$ cat config.mk
export PLATFORM = asap7
export DESIGN_NAME = lsu_ctrl
export DESIGN_NICKNAME = d
export VERILOG_FILES = /design/src/rtl/lsu_pkg.sv /design/src/rtl/lsu_align.sv /design/src/rtl/lsu_ctrl.sv
export SDC_FILE = /design/constraint.sdc
export NUM_CORES = 1
export LEC_CHECK = 0
export BUFFER_PORTS_ARGS = -buffer_cell BUFx4_ASAP7_75t_R
export CORE_ASPECT_RATIO = 0.8
export CORE_UTILIZATION = 35
export CORNER = BC
export DETAILED_ROUTE_END_ITERATION = 8
export GPL_ROUTABILITY_DRIVEN = 0
export GPL_TIMING_DRIVEN = 1
export PLACE_DENSITY_LB_ADDON = 0.3
export RECOVER_POWER = 50
export SYNTH_ARGS = -nofsm -noshare
export SYNTH_HDL_FRONTEND = slang
export SYNTH_HIERARCHICAL = 1
export SYNTH_MINIMUM_KEEP_SIZE = 0
export SYNTH_SLANG_ARGS = --single-unit
$ cat constraint.sdc
# times in ps, capacitances in fF
create_clock -name clk -period 310 [get_ports clk]
set_clock_uncertainty 5 [all_clocks]
set_input_delay 15.5 -clock clk [delete_from_list [all_inputs] [get_ports clk]]
set_output_delay 15.5 -clock clk [all_outputs]
set_load 3 [all_outputs]
$ cat src/rtl/lsu_pkg.sv
// rtl/lsu_pkg.sv - shared opcodes, FSM states, access sizes and opcode decode for the LSU
package lsu_pkg;

    localparam logic [5:0] OP_LB  = 6'd0;
    localparam logic [5:0] OP_LH  = 6'd1;
    localparam logic [5:0] OP_LW  = 6'd2;
    localparam logic [5:0] OP_LBU = 6'd3;
    localparam logic [5:0] OP_LHU = 6'd4;
    localparam logic [5:0] OP_SB  = 6'd15;
    localparam logic [5:0] OP_SH  = 6'd16;
    localparam logic [5:0] OP_SW  = 6'd17;

    typedef enum logic [1:0] {
        ST_IDLE = 2'd0,
        ST_REQ  = 2'd1,
        ST_WAIT = 2'd2,
        ST_RESP = 2'd3
    } lsu_state_e;

    typedef enum logic [1:0] {
        SZ_BYTE = 2'd0,
        SZ_HALF = 2'd1,
        SZ_WORD = 2'd2
    } lsu_size_e;

    typedef struct packed {
        logic      legal;
        logic      store;
        logic      sext;
        lsu_size_e size;
    } lsu_dec_t;

    function automatic lsu_dec_t lsu_decode(input logic [5:0] op);
        lsu_dec_t d;
        d.legal = 1'b1;
        d.store = 1'b0;
        d.sext  = 1'b0;
        d.size  = SZ_WORD;
        case (op)
            OP_LB:   begin d.sext = 1'b1; d.size = SZ_BYTE; end
            OP_LH:   begin d.sext = 1'b1; d.size = SZ_HALF; end
            OP_LW:   d.size = SZ_WORD;
            OP_LBU:  d.size = SZ_BYTE;
            OP_LHU:  d.size = SZ_HALF;
            OP_SB:   begin d.store = 1'b1; d.size = SZ_BYTE; end
            OP_SH:   begin d.store = 1'b1; d.size = SZ_HALF; end
            OP_SW:   begin d.store = 1'b1; d.size = SZ_WORD; end
            default: d.legal = 1'b0;
        endcase
        return d;
    endfunction

endpackage

$ cat src/rtl/lsu_align.sv
// rtl/lsu_align.sv - combinational lane select, load extension and store replication
// Ports: size/sext/addr_lo describe the access; wdata is the store source, rdata
// the bus read word; be, wdata_rep and rdata_ext are the lane-aligned results.
module lsu_align
    import lsu_pkg::*;
(
    input  lsu_size_e   size,
    input  logic        sext,
    input  logic [1:0]  addr_lo,
    input  logic [31:0] wdata,
    input  logic [31:0] rdata,
    output logic [3:0]  be,
    output logic [31:0] wdata_rep,
    output logic [31:0] rdata_ext
);

    logic [7:0]  rbyte;
    logic [15:0] rhalf;

    always_comb begin
        case (addr_lo)
            2'd0:    rbyte = rdata[7:0];
            2'd1:    rbyte = rdata[15:8];
            2'd2:    rbyte = rdata[23:16];
            default: rbyte = rdata[31:24];
        endcase
        rhalf = addr_lo[1] ? rdata[31:16] : rdata[15:0];

        case (size)
            SZ_BYTE: begin
                be        = 4'b0001 << addr_lo;
                wdata_rep = {4{wdata[7:0]}};
                rdata_ext = {{24{sext & rbyte[7]}}, rbyte};
            end
            SZ_HALF: begin
                be        = addr_lo[1] ? 4'b1100 : 4'b0011;
                wdata_rep = {2{wdata[15:0]}};
                rdata_ext = {{16{sext & rhalf[15]}}, rhalf};
            end
            default: begin
                be        = 4'b1111;
                wdata_rep = wdata;
                rdata_ext = rdata;
            end
        endcase
    end

endmodule

$ cat src/rtl/lsu_ctrl.sv
// rtl/lsu_ctrl.sv - load/store unit controller: request FSM, access latches, bus timeout
// Ports: core side req_* in / rsp_* out, bus side mem_* out / mem_gnt, mem_rvalid,
// mem_rdata, mem_err in, busy out. Parameter TIMEOUT_CYC bounds the WAIT state.
// Build option MISALIGN_TRAP_EN: misaligned half/word accesses fail without touching
// the bus; otherwise the low address bits are cleared and the access proceeds.
module lsu_ctrl
    import lsu_pkg::*;
#(
    parameter int TIMEOUT_CYC = 16
) (
    input  logic        clk,
    input  logic        rst_n,
    input  logic        req_valid,
    output logic        req_ready,
    input  logic [5:0]  req_op,
    input  logic [31:0] req_addr,
    input  logic [31:0] req_wdata,
    output logic        rsp_valid,
    output logic [31:0] rsp_rdata,
    output logic        rsp_err,
    output logic        mem_req,
    input  logic        mem_gnt,
    output logic        mem_we,
    output logic [31:0] mem_addr,
    output logic [3:0]  mem_be,
    output logic [31:0] mem_wdata,
    input  logic        mem_rvalid,
    input  logic [31:0] mem_rdata,
    input  logic        mem_err,
    output logic        busy
);

    localparam int CNT_W = $clog2(TIMEOUT_CYC + 1);
    localparam logic [CNT_W-1:0] CNT_LAST = CNT_W'(TIMEOUT_CYC - 1);
`ifdef MISALIGN_TRAP_EN
    localparam logic TRAP_EN = 1'b1;
`else
    localparam logic TRAP_EN = 1'b0;
`endif

    lsu_state_e       state_q, state_d;
    logic [5:0]       op_q, op_d;
    logic [31:0]      addr_q, addr_d;
    logic [31:0]      wdata_q, wdata_d;
    logic [31:0]      rdata_q, rdata_d;
    logic             err_q, err_d;
    logic [CNT_W-1:0] cnt_q, cnt_d;

    logic [31:0] req_addr_al;
    logic        misalign;
    logic        reject;
    logic [3:0]  al_be;
    logic [31:0] al_wdata;
    logic [31:0] al_rdata;

    // The latched address is always naturally aligned, so the aligner never sees
    // offending low bits regardless of the trap option.
    always_comb begin
        req_addr_al = req_addr;
        misalign    = 1'b0;
        case (lsu_decode(req_op).size)
            SZ_HALF: begin
                misalign       = req_addr[0];
                req_addr_al[0] = 1'b0;
            end
            SZ_WORD: begin
                misalign         = |req_addr[1:0];
                req_addr_al[1:0] = 2'b00;
            end
            default: ;
        endcase
        reject = !lsu_decode(req_op).legal || (TRAP_EN && misalign);
    end

    lsu_align u_align (
        .size      (lsu_decode(op_q).size),
        .sext      (lsu_decode(op_q).sext),
        .addr_lo   (addr_q[1:0]),
        .wdata     (wdata_q),
        .rdata     (mem_rdata),
        .be        (al_be),
        .wdata_rep (al_wdata),
        .rdata_ext (al_rdata)
    );

    always_comb begin
        state_d = state_q;
        op_d    = op_q;
        addr_d  = addr_q;
        wdata_d = wdata_q;
        rdata_d = rdata_q;
        err_d   = err_q;
        cnt_d   = cnt_q;
        case (state_q)
            ST_IDLE: begin
                if (req_valid) begin
                    op_d    = req_op;
                    addr_d  = req_addr_al;
                    wdata_d = req_wdata;
                    rdata_d = '0;
                    cnt_d   = '0;
                    err_d   = reject;
                    state_d = reject ? ST_RESP : ST_REQ;
                end
            end
            ST_REQ: begin
                if (mem_gnt) state_d = ST_WAIT;
            end
            ST_WAIT: begin
                // rvalid is checked first so a response on the last allowed cycle wins.
                if (mem_rvalid) begin
                    state_d = ST_RESP;
                    err_d   = mem_err;
                    rdata_d = (mem_err || lsu_decode(op_q).store) ? 32'h0 : al_rdata;
                end else if (cnt_q == CNT_LAST) begin
                    state_d = ST_RESP;
                    err_d   = 1'b1;
                    rdata_d = '0;
                end else begin
                    cnt_d = cnt_q + 1'b1;
                end
            end
            default: state_d = ST_IDLE;
        endcase
    end

    always_ff @(posedge clk or negedge rst_n) begin
        if (!rst_n) begin
            state_q <= ST_IDLE;
            op_q    <= '0;
            addr_q  <= '0;
            wdata_q <= '0;
            rdata_q <= '0;
            err_q   <= 1'b0;
            cnt_q   <= '0;
        end else begin
            state_q <= state_d;
            op_q    <= op_d;
            addr_q  <= addr_d;
            wdata_q <= wdata_d;
            rdata_q <= rdata_d;
            err_q   <= err_d;
            cnt_q   <= cnt_d;
        end
    end

    // Bus and response outputs are gated by state so they read 0 whenever unused.
    assign busy      = (state_q != ST_IDLE);
    assign req_ready = !busy;
    assign mem_req   = (state_q == ST_REQ);
    assign mem_we    = mem_req && lsu_decode(op_q).store;
    assign mem_addr  = mem_req ? {addr_q[31:2], 2'b00} : 32'h0;
    assign mem_be    = mem_req ? al_be : 4'h0;
    assign mem_wdata = mem_we ? al_wdata : 32'h0;
    assign rsp_valid = (state_q == ST_RESP);
    assign rsp_rdata = rsp_valid ? rdata_q : 32'h0;
    assign rsp_err   = rsp_valid && err_q;

endmodule

# ---- Word-level counts from Yosys, hierarchy flattened
# Index checks and enable logic that the tools add are counted.
dict set report totals {
  out_inout_bits 106
  word_cells 100
  regBits 110
  input_bits 108
}
dict set report op_classes {
  n_eq_ne 27
  shift 1
  bitwise_logic 2
  addsub 1
  muxes 38
  reduce_logical 24
}
# op count
set op_table {}
lappend op_table {{$mux W32} 7}
lappend op_table {{$pmux W32 S2} 3}
lappend op_table {{$eq A6 B5 Y1 const B} 4}
lappend op_table {{$pmux W8 S3} 1}
lappend op_table {{$eq A6 B2 Y1 const B} 3}
lappend op_table {{$mux W16} 1}
lappend op_table {{$mux W5} 3}
lappend op_table {{$reduce_or A3 Y1} 5}
lappend op_table {{$eq A6 B1 Y1 const B} 2}
lappend op_table {{$eq A6 B3 Y1 const B} 2}
lappend op_table {{$eq A6 B4 Y1 const B} 2}
lappend op_table {{$logic_not A6 Y1} 2}
lappend op_table {{$mux W1} 10}
lappend op_table {{$mux W2} 5}
lappend op_table {{$pmux W5 S2} 1}
lappend op_table {{$eq A2 B1 Y1 const B} 4}
lappend op_table {{$eq A2 B2 Y1 const B} 4}
lappend op_table {{$mux W4} 2}
lappend op_table {{$pmux W2 S2} 2}
lappend op_table {{$pmux W4 S2} 1}
lappend op_table {{$reduce_or A8 Y1} 1}
lappend op_table {{$logic_not A2 Y1} 3}
lappend op_table {{$ne A2 B2 Y1 const B} 3}
lappend op_table {{$pmux W2 S3} 1}
lappend op_table {{15 further kinds} 21}

# ---- Depth between registers and ports, before layout
# Gate-level depths: netlist (run 1).
dict set report logic_depth {
  word_depth 9
  depth_mapped 12
}

# ---- Modules after synthesis
# Netlist (run 1), hierarchy kept.
# mod cells_per_inst area_each_um2 n_inst
set by_module_without_submodules {}
lappend by_module_without_submodules {lsu_ctrl 568 81.079 1}
lappend by_module_without_submodules {lsu_align 169 17.394 1}

# ---- Worst setup path before layout (run 1)
# No wires, ideal clock.
dict set report synth_timing {
  kind {flip-flop to output port}
  startpoint {register op_q[2]}
  endpoint {output mem_wdata[10]}
  setup_slack_ps 53.6
  arrival_time_ps 235.9
  stages_incl_launch_ff 10
  required_ps 289.5
  path_cell_list {DFFASRHQNx1 > INVx1 > AND3x1 > AO21x1 > AND4x1 > BUFx2 > BUFx2 > OR2x2 > AO21x1 > AND3x1}
}
dict set report synth_between {
  elab_chain_cells 6
  elab_cells_between_ends 17
  cone_classes {7 x eq/ne; 4 x mux; 6 x reduce/logical}
}
# item line
set synth_lines {}
lappend synth_lines {{from (decl)} lsu_ctrl.sv:42} ;# logic [5:0] op_q, op_d;
lappend synth_lines {{from (signal assigned)} lsu_ctrl.sv:138} ;# op_q <= op_d;
lappend synth_lines {{$eq A6 B4 Y1 (tied with other cells)} lsu_pkg.sv:39} ;# case (op)
lappend synth_lines {{$reduce_or A3 Y1 (no source line)} --}
lappend synth_lines {{$pmux W2 S2 (*)} lsu_pkg.sv:39}
lappend synth_lines {{$eq A2 B1 Y1 / $logic_not A2 Y1 (equally long branches)} lsu_align.sv:29} ;# case (size)
lappend synth_lines {{$pmux W32 S2 (*)} lsu_align.sv:29}
lappend synth_lines {{via al_wdata[10]} lsu_ctrl.sv:53} ;# logic [31:0] al_wdata;
lappend synth_lines {{$mux W32 (*)} lsu_ctrl.sv:154} ;# assign mem_wdata = mem_we ? al_wdata : 32'h0;
lappend synth_lines {{to (decl)} lsu_ctrl.sv:26} ;# output logic [31:0] mem_wdata,
# Mark *: on every way through the listed nets, which the timed path passes. The rest lies on a longest branch.

# ---- Final worst setup path (run 1)
dict set report layout_timing {
  startpoint {register op_q[0]}
  endpoint {output mem_wdata[11]}
}
# The elaborated chain is that of the path after synthesis.

==> results of run 1 <==
==> sequential cells by signal (all words and copies together), names as in the netlist <==
signal / cells
addr_q: 32
cnt_q: 5
err_q: 1
op_q: 6
rdata_q: 32
state_q: 2
wdata_q: 32
==> worst min-delay path, stage by stage <==
cell    delay, ps
BUFx2          11
BUFx4          19
BUFx2          14
AO21x1         14
==> area by class of cell <==
class	instances	area [um2]
fill	1436	134
multi-input combinational	474	47.4
sequential	110	41.7
timing repair buffer	445	40.1
tie	112	4.90
inverter	84	3.75
tap	110	3.21
clock buffer	11	1.33
clock inverter	5	0.671
==> power breakdown <==
group / leakage (uW) / internal (uW) / switching [uW] / total, uW
logic: 0.0627 / 1040 / 949 / 1990
registers: 0.0122 / 827 / 188 / 1020
clock network: 0.00142 / 118 / 193 / 311
total: 0.0763 / 1990 / 1330 / 3320
==> cell families after synthesis <==
logic type | share of synthesized area
flops | 0.423
buf+inv | 0.0956
compound gates | 0.247
other cells | 0.000888
xor+xnor | 0.00326
simple gates | 0.230
==> cell usage in the layout, fill, tap and decap left out, types with 2 or more instances in the layout <==
| master | count |
|---|---|
| OR4x1 | 3 |
| BUFx4 | 206 |
| NAND2x2 | 3 |
| AND4x2 | 2 |
| BUFx6f | 8 |
| BUFx4f | 15 |
| INVx1 | 80 |
| OA21x2 | 3 |
| INVx4 | 2 |
| TIEHIx1 | 110 |
| TIELOx1 | 2 |
| DFFASRHQNx1 | 110 |
| OAI21x1 | 7 |
| OA211x2 | 5 |
| AO221x2 | 20 |
| BUFx3 | 10 |
| AO21x1 | 126 |
| INVx2 | 3 |
| OR2x2 | 4 |
| AND4x1 | 3 |
| AO222x2 | 6 |
| AO22x1 | 10 |
| BUFx2 | 213 |
| INVx3 | 2 |
| OR3x1 | 2 |
| AO221x1 | 7 |
| NOR2x1 | 104 |
| AO22x2 | 30 |
| AND3x1 | 50 |
| NAND2x1 | 7 |
| AND2x2 | 71 |
==> path summary, 6_finish.rpt <==
path / startpoint / endpoint / slack, ps / depth (start not counted)
max: op_q[0] / mem_wdata[11] / 5 / 10
min: req_op[3] / op_q[3] / 4 / 4
max reg2reg: state_q[1] / rdata_q[13] / 28 / 4
min reg2reg: cnt_q[3] / cnt_q[3] / 36 / 1
max in group asynchronous: rst_n / rdata_q[13] / 146 / 4
min in group asynchronous: rst_n / addr_q[7] / 55 / 4
==> layer usage <==
| metal | vias to the layer above | track usage |
|---|---|---|
| M1 | 3356 | - |
| M2 | 4710 | 0.229 |
| M3 | 630 | 0.165 |
| M4 | 105 | 0.0412 |
| M5 | 0 | 0.0231 |
| M6 | 0 | 0 |
| M7 | - | 0 |
==> per-stage QoR <==
stage               hold slack (ps)  instances  cell area (um2)  setup TNS, ps
finish                         3.70       1351              143              0
global route                  0.348       1351              143          -41.2
floorplan                     -6.40        847              103              0
global placement               22.9       1117              124              0
detailed placement             23.2       1117              124              0
CTS                           0.512       1348              142              0
==> repair_timing <==
| action | in CTS | in global routing |
|---|---|---|
| gates resized for setup | 7 | 25 |
| setup buffers | 6 | 2 |
| hold buffers | 209 | 1 |
| endpoints found under the setup margin | 27 | 26 |
| pin swaps | 0 | 3 |
| gates cloned | 0 | 1 |
| endpoints found under the hold margin | 155 | 1 |
==> run metrics, run 1 <==
CP startpoint kind flip-flop; final setup fails 0; Data arrival, critical path 285 ps; die width 20.8 um; die height 17.0 um; Critical Path, Cell by Cell BUFx6f -> XOR2x2 -> AO21x1 -> AND4x2 -> NOR2x1 -> BUFx6f -> AND2x2 -> AO21x1 -> AND3x1 -> BUFx4; clk root buf BUFx4; routed wl M4 348 um; area share of the largest cell type after synthesis 0.423; ys flop type DFFASRHQNx1; Max stage delay on crit path 45 ps; Commonest cells post-synth AO21x1 (126), DFFASRHQNx1 (110), NOR2x1 (104); Final WS setup 4.96 ps; synthesized instance count 737; Post-Syn Area 98.5 um2; post-synthesis cell type count 37; Post-layout nets 1,344; WL M2 1100 um; Clock Latency Late Sink 52 ps; vias in the first global route 8,103; Rel. slew slack -0.302; clock sinks 110; Worst Path Required 290 ps; via count 8,801; CORE AREA 277 um2; pin count of the biggest net entering global routing 111; detailed-route DRC error count 0; vias per inst 6.51; Yosys reg bits 110; post-synthesis sequential area ratio 0.423; min cycle time layout 305 ps; DRC marker count from the first detailed-route iteration 274; layout cell share with drive strength beyond 1 0.497; Hold Vio Cnt, Final 0; Synth Warn # 33; Slowest-stage cell, CP DFFASRHQNx1; Max Buffers Root-to-Sink 2; Worst IR Drop VDD 0.00480 V; PortBufs 211; failing checks max-capacitance violations, max-slew violations; die area 353 um2; IO Pins 214; CP Capture Type output pin; P per Cell Area 23,200 nW/um2; Clock Pin Slew Worst Setup and Hold Paths 24 ps; Total Power 3320 uW; M3 WL post-DR 1180 um; Buf/Inv on CP 3; cell taking the most area after synthesis DFFASRHQNx1; Post-DRT Antenna Nets 0; CTS buffer count 9; Area contributors post-synth DFFASRHQNx1 (42%), AO21x1 (11%), NOR2x1 (9.2%); syn avg cell area 0.134 um2; Worst Setup Path Type flip-flop to output pin; RSZ-0062 raised after global routing true; Highest Clock Rate 3280 MHz; cell row count 55; Top Layer Used M5; CTS tree done; delay-heaviest family, CP simple AND/OR/NAND/NOR gates; Async SR Flop Fraction 1.00; CP max FO 11; Total Routing Usage GR 0.0927; most common cell in the netlist AO21x1; Final Util 0.516; n_diodes 0; final WL 2720 um; outcome complete, but fails checks; first-pass detailed-route iteration total 5; gr ovfl total 0; period utilisation layout 0.984; first-pass GRT wire length 4200 um; Hold Crit Class input port to flip-flop; dpl ws 32.7 ps; total of max-cap violations 1; H-tree levels 3; Worst-Margin Slew 417 ps; Slew Limit Fails 111; detailed placer's ending HPWL 1890 um; Initial Util 0.355; wire length per cell 2.01 um; area grow syn2layout 45.3%; leakage power total 0.0763 uW
No activity file was read; power rests on OpenSTA's default activity.
==> run 2, diff against run 1 <==
--- a/config.mk
+++ b/config.mk
@@ -11,2 +11,3 @@
 export CORNER = BC
+export CTS_CLUSTER_DIAMETER = 5
 export DETAILED_ROUTE_END_ITERATION = 8
@@ -16,2 +17,3 @@
 export RECOVER_POWER = 50
+export SKIP_CTS_REPAIR_TIMING = 1
 export SYNTH_ARGS = -nofsm -noshare
==> constraint.sdc (replaced) <==
# times in ps, capacitances in fF
create_clock -name clk -period 310 [get_ports clk]
set_clock_uncertainty 5 [all_clocks]
set_input_delay 31 -clock clk [delete_from_list [all_inputs] [get_ports clk]]
set_output_delay 31 -clock clk [all_outputs]
set_load 3 [all_outputs]
==> run 2 against run 1 <==
The flow finishes with violations (max-slew violations, negative setup slack). Highest routed layer unchanged. Die area unchanged. Largest cell class unchanged. Hold slack worse by 0.93 ps. Sequential cell count did not move. Setup slack lost 23 ps. Final cell count fell by 8.4%. Largest power group unchanged. Power shrank 2.0%.
==> run metrics, run 2 (synthesized netlist as in run 1, its figures left out) <==
leakage power total 0.0719 uW (-5.8%); vias in the first global route 7,044 (-13%); pin count of the biggest net entering global routing 82 (-26%); detailed-route DRC error count 0 (unchanged); IO Pins 214 (unchanged); detailed placer's ending HPWL 1940 um (+3.0%); power share of the clock group 0.108 (+0.014); via count 8,324 (-5.4%); P per Cell Area 24,000 nW/um2 (+3.6%); Max Buffers Root-to-Sink 2 (unchanged); first-pass GRT wire length 3920 um (-6.5%); Int Power 1920 uW (-3.0%); cell row count 55 (unchanged); Slowest-stage cell, CP DFFASRHQNx1; total of max-cap violations 0 (-1); switching part of the total power 0.408 (+0.00657); H-tree levels 3 (unchanged); Comb power frac 0.580 (-0.020); min cycle time layout 328 ps (+22.6 ps); area grow syn2layout 37.6%; period utilisation layout 1.06 (+0.0730); clock sinks 110 (unchanged); Worst Path Required 274 ps (-15 ps); Worst IR Drop VDD 0.00503 V (+4.9%); CTS tree done; Max stage delay on crit path 63 ps (+19 ps); die width 20.8 um (unchanged); Rel. slew slack -0.0252 (+0.277); outcome complete, but fails checks; Hold Crit Class input port to flip-flop; CORE AREA 277 um2 (unchanged); Initial Util 0.355 (unchanged); Sequential Power Share 0.312 (+0.006); most frequent cells in the layout BUFx4 (211), AO21x1 (127), DFFASRHQNx1 (110), TIEHIx1 (110), NOR2x1 (103); Total Routing Usage GR 0.0884 (-0.00429); Largest regs addr_q: 32 flops, rdata_q: 32 flops, wdata_q: 32 flops; DP Area 124 um2 (-0.30%); n_diodes 0 (unchanged); P_sw 1330 uW (-0.36%); Post-DRT Antenna Nets 0 (unchanged); first-pass detailed-route iteration total 4 (-1); final instance area 135 um2 (-5.3%); CP startpoint kind flip-flop; RSZ-0062 raised after global routing true; CTS buffer count 9 (unchanged); Hold Vio Cnt, Final 0 (unchanged); Critical Path, Cell by Cell XOR2x2 -> AO21x1 -> AND4x2 -> BUFx6f -> AND2x2 -> AO21x1 -> AO21x1 -> AND3x1 -> BUFx4; Critical Path Most Common Cell AO21x1; final WL 2740 um (+0.81%); Final Util 0.488 (-0.0275); die height 17.0 um (unchanged); vias per inst 6.73 (+3.3%); clk root buf BUFx4; Clock Pin Slew Worst Setup and Hold Paths 23 ps (about the same); wire length per cell 2.21 um (+10%); failing checks max-slew violations, negative setup slack; layout cell share with drive strength beyond 1 0.447 (-0.0500); final setup fails 28 (+28); Slew Limit Fails 20 (-82%); CP max FO 9 (-2); die area 353 um2 (unchanged); gr ovfl total 0 (unchanged); DRC marker count from the first detailed-route iteration 266 (-2.9%); most common cell after layout, fill and taps aside BUFx4; PortBufs 211 (unchanged); Worst-Margin Slew 328 ps (-88.7 ps); CP Capture Type output pin; Worst Setup Path Type flip-flop to output pin; Clock Latency Late Sink 52 ps (about the same); Highest Clock Rate 3050 MHz (-6.9%); Final WS setup -17.7 ps (-22.6 ps); Data arrival, critical path 292 ps (+7 ps); Post-layout nets 1,230 (-8.5%)
[run 2: final timing paths]
kind / slack [ps] / depth (start not counted) / to / start
max: -18 / 9 / mem_wdata[27] / op_q[0]
min: 3 / 3 / wdata_q[28] / req_wdata[28]
max reg2reg: 20 / 10 / rdata_q[28] / op_q[0]
min reg2reg: 37 / 1 / cnt_q[3] / cnt_q[3]
max in group asynchronous: 163 / 3 / addr_q[29] / rst_n
min in group asynchronous: 32 / 2 / wdata_q[21] / rst_n
[run 2: area by class of cell]
| class | count | area, um2 |
|---|---|---|
| fillers | 1475 | 142 |
| multi-input cells | 475 | 47.8 |
| flip-flops and latches | 110 | 41.7 |
| repair buffers | 330 | 31.3 |
| tie cells | 112 | 4.90 |
| inverters | 84 | 3.83 |
| well taps | 110 | 3.21 |
| clock buffers | 12 | 1.62 |
| clock inverters | 4 | 1.09 |
[run 2: worst max-delay path, delay by kind of cell (launching register included)]
family | cells | cell delay, ps
XOR/XNOR | 1 | 31
buffers and inverters | 2 | 38
flip-flops | 1 | 63
AO/OA/AOI/OAI | 3 | 40
AND/OR/NAND/NOR | 3 | 66
[run 2: power groups by stage]
| stage | clock network [uW] | registers, uW | logic, uW |
|---|---|---|---|
| 5_1_grt | 370 | 1030 | 1970 |
| 2_1_floorplan | 0 | 992 | 1460 |
| 4_1_cts | 355 | 1020 | 1730 |
| 3_3_place_gp | 0 | 1030 | 1720 |
| 3_5_place_dp | 0 | 1030 | 1730 |
| 6_report | 350 | 1020 | 1890 |
[run 2: routing by layer]
| layer | routed length (um) | vias up | track usage |
|---|---|---|---|
| M5 | 92 | 0 | 0.0240 |
| M3 | 1180 | 626 | 0.151 |
| M6 | 0 | 0 | 0 |
| M4 | 390 | 106 | 0.0526 |
| M7 | 0 | - | 0 |
| M1 | - | 3130 | - |
| M2 | 1070 | 4462 | 0.212 |
[run 2: metrics by stage]
step	cells	total power, uW	setup slack (ps)	hold WS, ps	TNS, ps
2_1_floorplan	847	2460	38.1	9.10	0
3_3_place_gp	1116	2750	29.7	35.5	0
3_5_place_dp	1116	2760	28.7	36.2	0
4_1_cts	1132	3110	-30.0	-18.9	-744
5_1_grt	1237	3370	-26.6	0.113	-652
6_report	1237	3250	-17.7	2.77	-378
==> run 3, diff against run 2 <==
SYNTH_HIERARCHICAL = unset   (was 1)
SYNTH_MINIMUM_KEEP_SIZE = unset   (was 0)
==> run 3 against run 2 <==
The run now ends clean. Count of clock-buffer cells in the layout shrank 1. Sequential share of layout area up 0.37 points. Non-clock buffer count up 42. Power is 5.6% lower. Synthesized area down 3.9%. Utilization rose by 1.3 points. Final cell count shrank 1.5%. Critical endpoint is now mem_wdata[8]. Hold slack got worse by 0.67 ps.
==> run metrics, run 3 <==
ys flop type DFFASRHQNx1; CTS buffer count 9 (unchanged); Filler cells 1,395 (-5.4%); wire length per cell 2.12 um (-4.2%); period utilisation layout 0.975 (-0.0819); Synth Warn # 1 (-97%); Largest regs addr_q: 32 flops, rdata_q: 32 flops, wdata_q: 32 flops; CTS tree done; Hold Crit Class input port to flip-flop; layout cell share with drive strength beyond 1 0.450 (+0.00325); IO Pins 214 (unchanged); DRC marker count from the first detailed-route iteration 211 (-21%); post-synthesis sequential area ratio 0.441 (+0.0173); vias per inst 6.62 (-1.6%); storage element area 41.7 um2 (unchanged); clock sinks 110 (unchanged); post-synthesis cell type count 38 (+2.7%); syn avg cell area 0.140 um2 (+4.7%); gr ovfl total 0 (unchanged); area grow syn2layout 41.5%; CP startpoint kind flip-flop; Max Buffers Root-to-Sink 2 (unchanged); Area contributors post-synth DFFASRHQNx1 (44%), NOR2x1 (12%), AO21x1 (7.8%); area share of the largest cell type after synthesis 0.441 (+0.0173); outcome finished clean; detailed placer's ending HPWL 1850 um (-4.5%); most frequent cells in the layout BUFx4 (220), NOR2x1 (135), BUFx2 (131); P per Cell Area 22,900 nW/um2 (-4.4%); multi-input logic area 44.8 um2 (-6.3%); power share of the clock group 0.106 (-0.002); Initial Util 0.354 (-0.000437); pin count of the biggest net entering global routing 70 (-15%); Rel. slew slack 0.116 (+0.141); DP Area 121 um2 (-2.5%); Post-Syn Area 94.6 um2 (-3.9%); hold_ws 2.10 ps (-0.673 ps); final instance area 134 um2 (-1.2%); Worst Path Required 274 ps (about the same); detailed-route DRC error count 0 (unchanged); most common cell in the netlist NOR2x1; Total Routing Usage GR 0.0861 (-0.00229); min cycle time layout 302 ps (-25.4 ps); total of max-cap violations 0 (unchanged); die width 20.4 um (-1.8%); Worst Setup Path Type flip-flop to output pin; CP max FO 27 (+18); Post-layout nets 1,213 (-1.4%); Async SR Flop Fraction 1.00 (unchanged); switching part of the total power 0.416 (+0.00846); Data arrival, critical path 266 ps (-25 ps); clk root buf BUFx4; PortBufs 211 (unchanged); vias in the first global route 6,728 (-4.5%); synthesized instance count 676 (-8.3%); most common cell after layout, fill and taps aside BUFx4; Worst-Margin Slew 283 ps (-45.0 ps); Worst IR Drop VDD 0.00585 V (+16%); final WL 2580 um (-5.7%); Clock Pin Slew Worst Setup and Hold Paths 24 ps (about the same); cell row count 54 (-1.8%); RSZ-0062 raised after global routing false; die height 16.7 um (-1.7%); Clock Latency Late Sink 51 ps (about the same); n_diodes 0 (unchanged); Yosys reg bits 110 (unchanged); final setup fails 0 (-100%); first-pass detailed-route iteration total 4 (unchanged); CORE AREA 267 um2 (-3.8%); P_sw 1280 uW (-3.6%); Int Power 1790 uW (-6.9%); leakage power total 0.0697 uW (-3.0%); first-pass GRT wire length 3690 um (-5.9%); via count 8,063 (-3.1%); H-tree levels 3 (unchanged); Commonest cells post-synth NOR2x1 (135), DFFASRHQNx1 (110), AO21x1 (84); die area 340 um2 (-3.5%); Hold Vio Cnt, Final 0 (unchanged); Highest Clock Rate 3310 MHz (+8.4%); Sequential Power Share 0.356 (+0.044); CP Capture Type output pin; Post-DRT Antenna Nets 0 (unchanged); Comb power frac 0.538 (-0.042); cell taking the most area after synthesis DFFASRHQNx1; Slew Limit Fails 0 (-100%)
run 3: changes by cell type after synthesis, sizes merged, moves of 8 or more:
cell	previous run	this run
AND2	72	39
AND3	51	7
AO21	127	84
AO22	40	10
AO32	0	8
INV	84	65
NAND2	10	26
NOR2	105	135
OA21	3	14
OA211	5	27
OAI22	0	8
run 3: path summary, 6_finish.rpt:
| path | startpoint | endpoint | slack, ps | cells after the start |
|---|---|---|---|---|
| setup / recovery | op_q[1] | mem_wdata[8] | 8 | 7 |
| hold / removal | req_wdata[11] | wdata_q[11] | 2 | 3 |
| setup reg to reg | op_q[1] | rdata_q[22] | 34 | 7 |
| hold reg to reg | cnt_q[2] | cnt_q[2] | 36 | 1 |
| max in group asynchronous | rst_n | addr_q[21] | 181 | 4 |
| min in group asynchronous | rst_n | rdata_q[11] | 22 | 4 |
run 3: layer usage:
layer	GRT usage	wire length (um)
M7	0	0
M2	0.214	1020
M5	0.0230	79
M4	0.0482	359
M6	0	0
M3	0.144	1120
run 3: cell families (layout without fill, tap and decap cells):
kind of cell | Yosys count | count (layout) | share of synthesized area
AOI/OAI and AO/OA | 208 | 208 | 0.256
and+or+nand+nor | 224 | 224 | 0.211
xor gates and xnor gates | 3 | 3 | 0.00524
buffers and inverters | 129 | 453 | 0.0861
other | 2 | 112 | 0.000925
DFF | 110 | 110 | 0.441
run 3: worst max-delay path: stages (launching register included):
cell         delay (ps)
DFFASRHQNx1          60
BUFx3                23
NOR2x1               12
AO32x1               26
BUFx4f               29
NAND2x1              10
OA211x2              27
BUFx4                21
run 3: power by group through the flow:
stage,clock [uW],sequential [uW],combinational [uW]
global route,346,1110,1720
global placement,0,1110,1470
floorplan,0,1010,1290
CTS,333,1100,1480
detailed placement,0,1120,1480
finish,326,1090,1650
run 3: final cells by class:
cell class,instances,share of cell area
clock buffer,11,0.0103
tap,108,0.0235
tie,112,0.0366
sequential,110,0.312
multi-input combinational,435,0.335
inverter,65,0.0217
timing repair buffer,372,0.256
clock inverter,5,0.00566
run 3: metrics by stage:
step | utilization | instances | TNS, ps | power (uW) | setup slack, ps
detailed placement | 0.453 | 1058 | 0 | 2600 | 36.3
global route | 0.501 | 1218 | 0 | 3170 | 0.549
global placement | 0.453 | 1058 | 0 | 2590 | 39.7
floorplan | - | 786 | 0 | 2300 | 66.7
finish | 0.501 | 1218 | 0 | 3070 | 7.72
CTS | 0.461 | 1074 | -439 | 2920 | -23.2
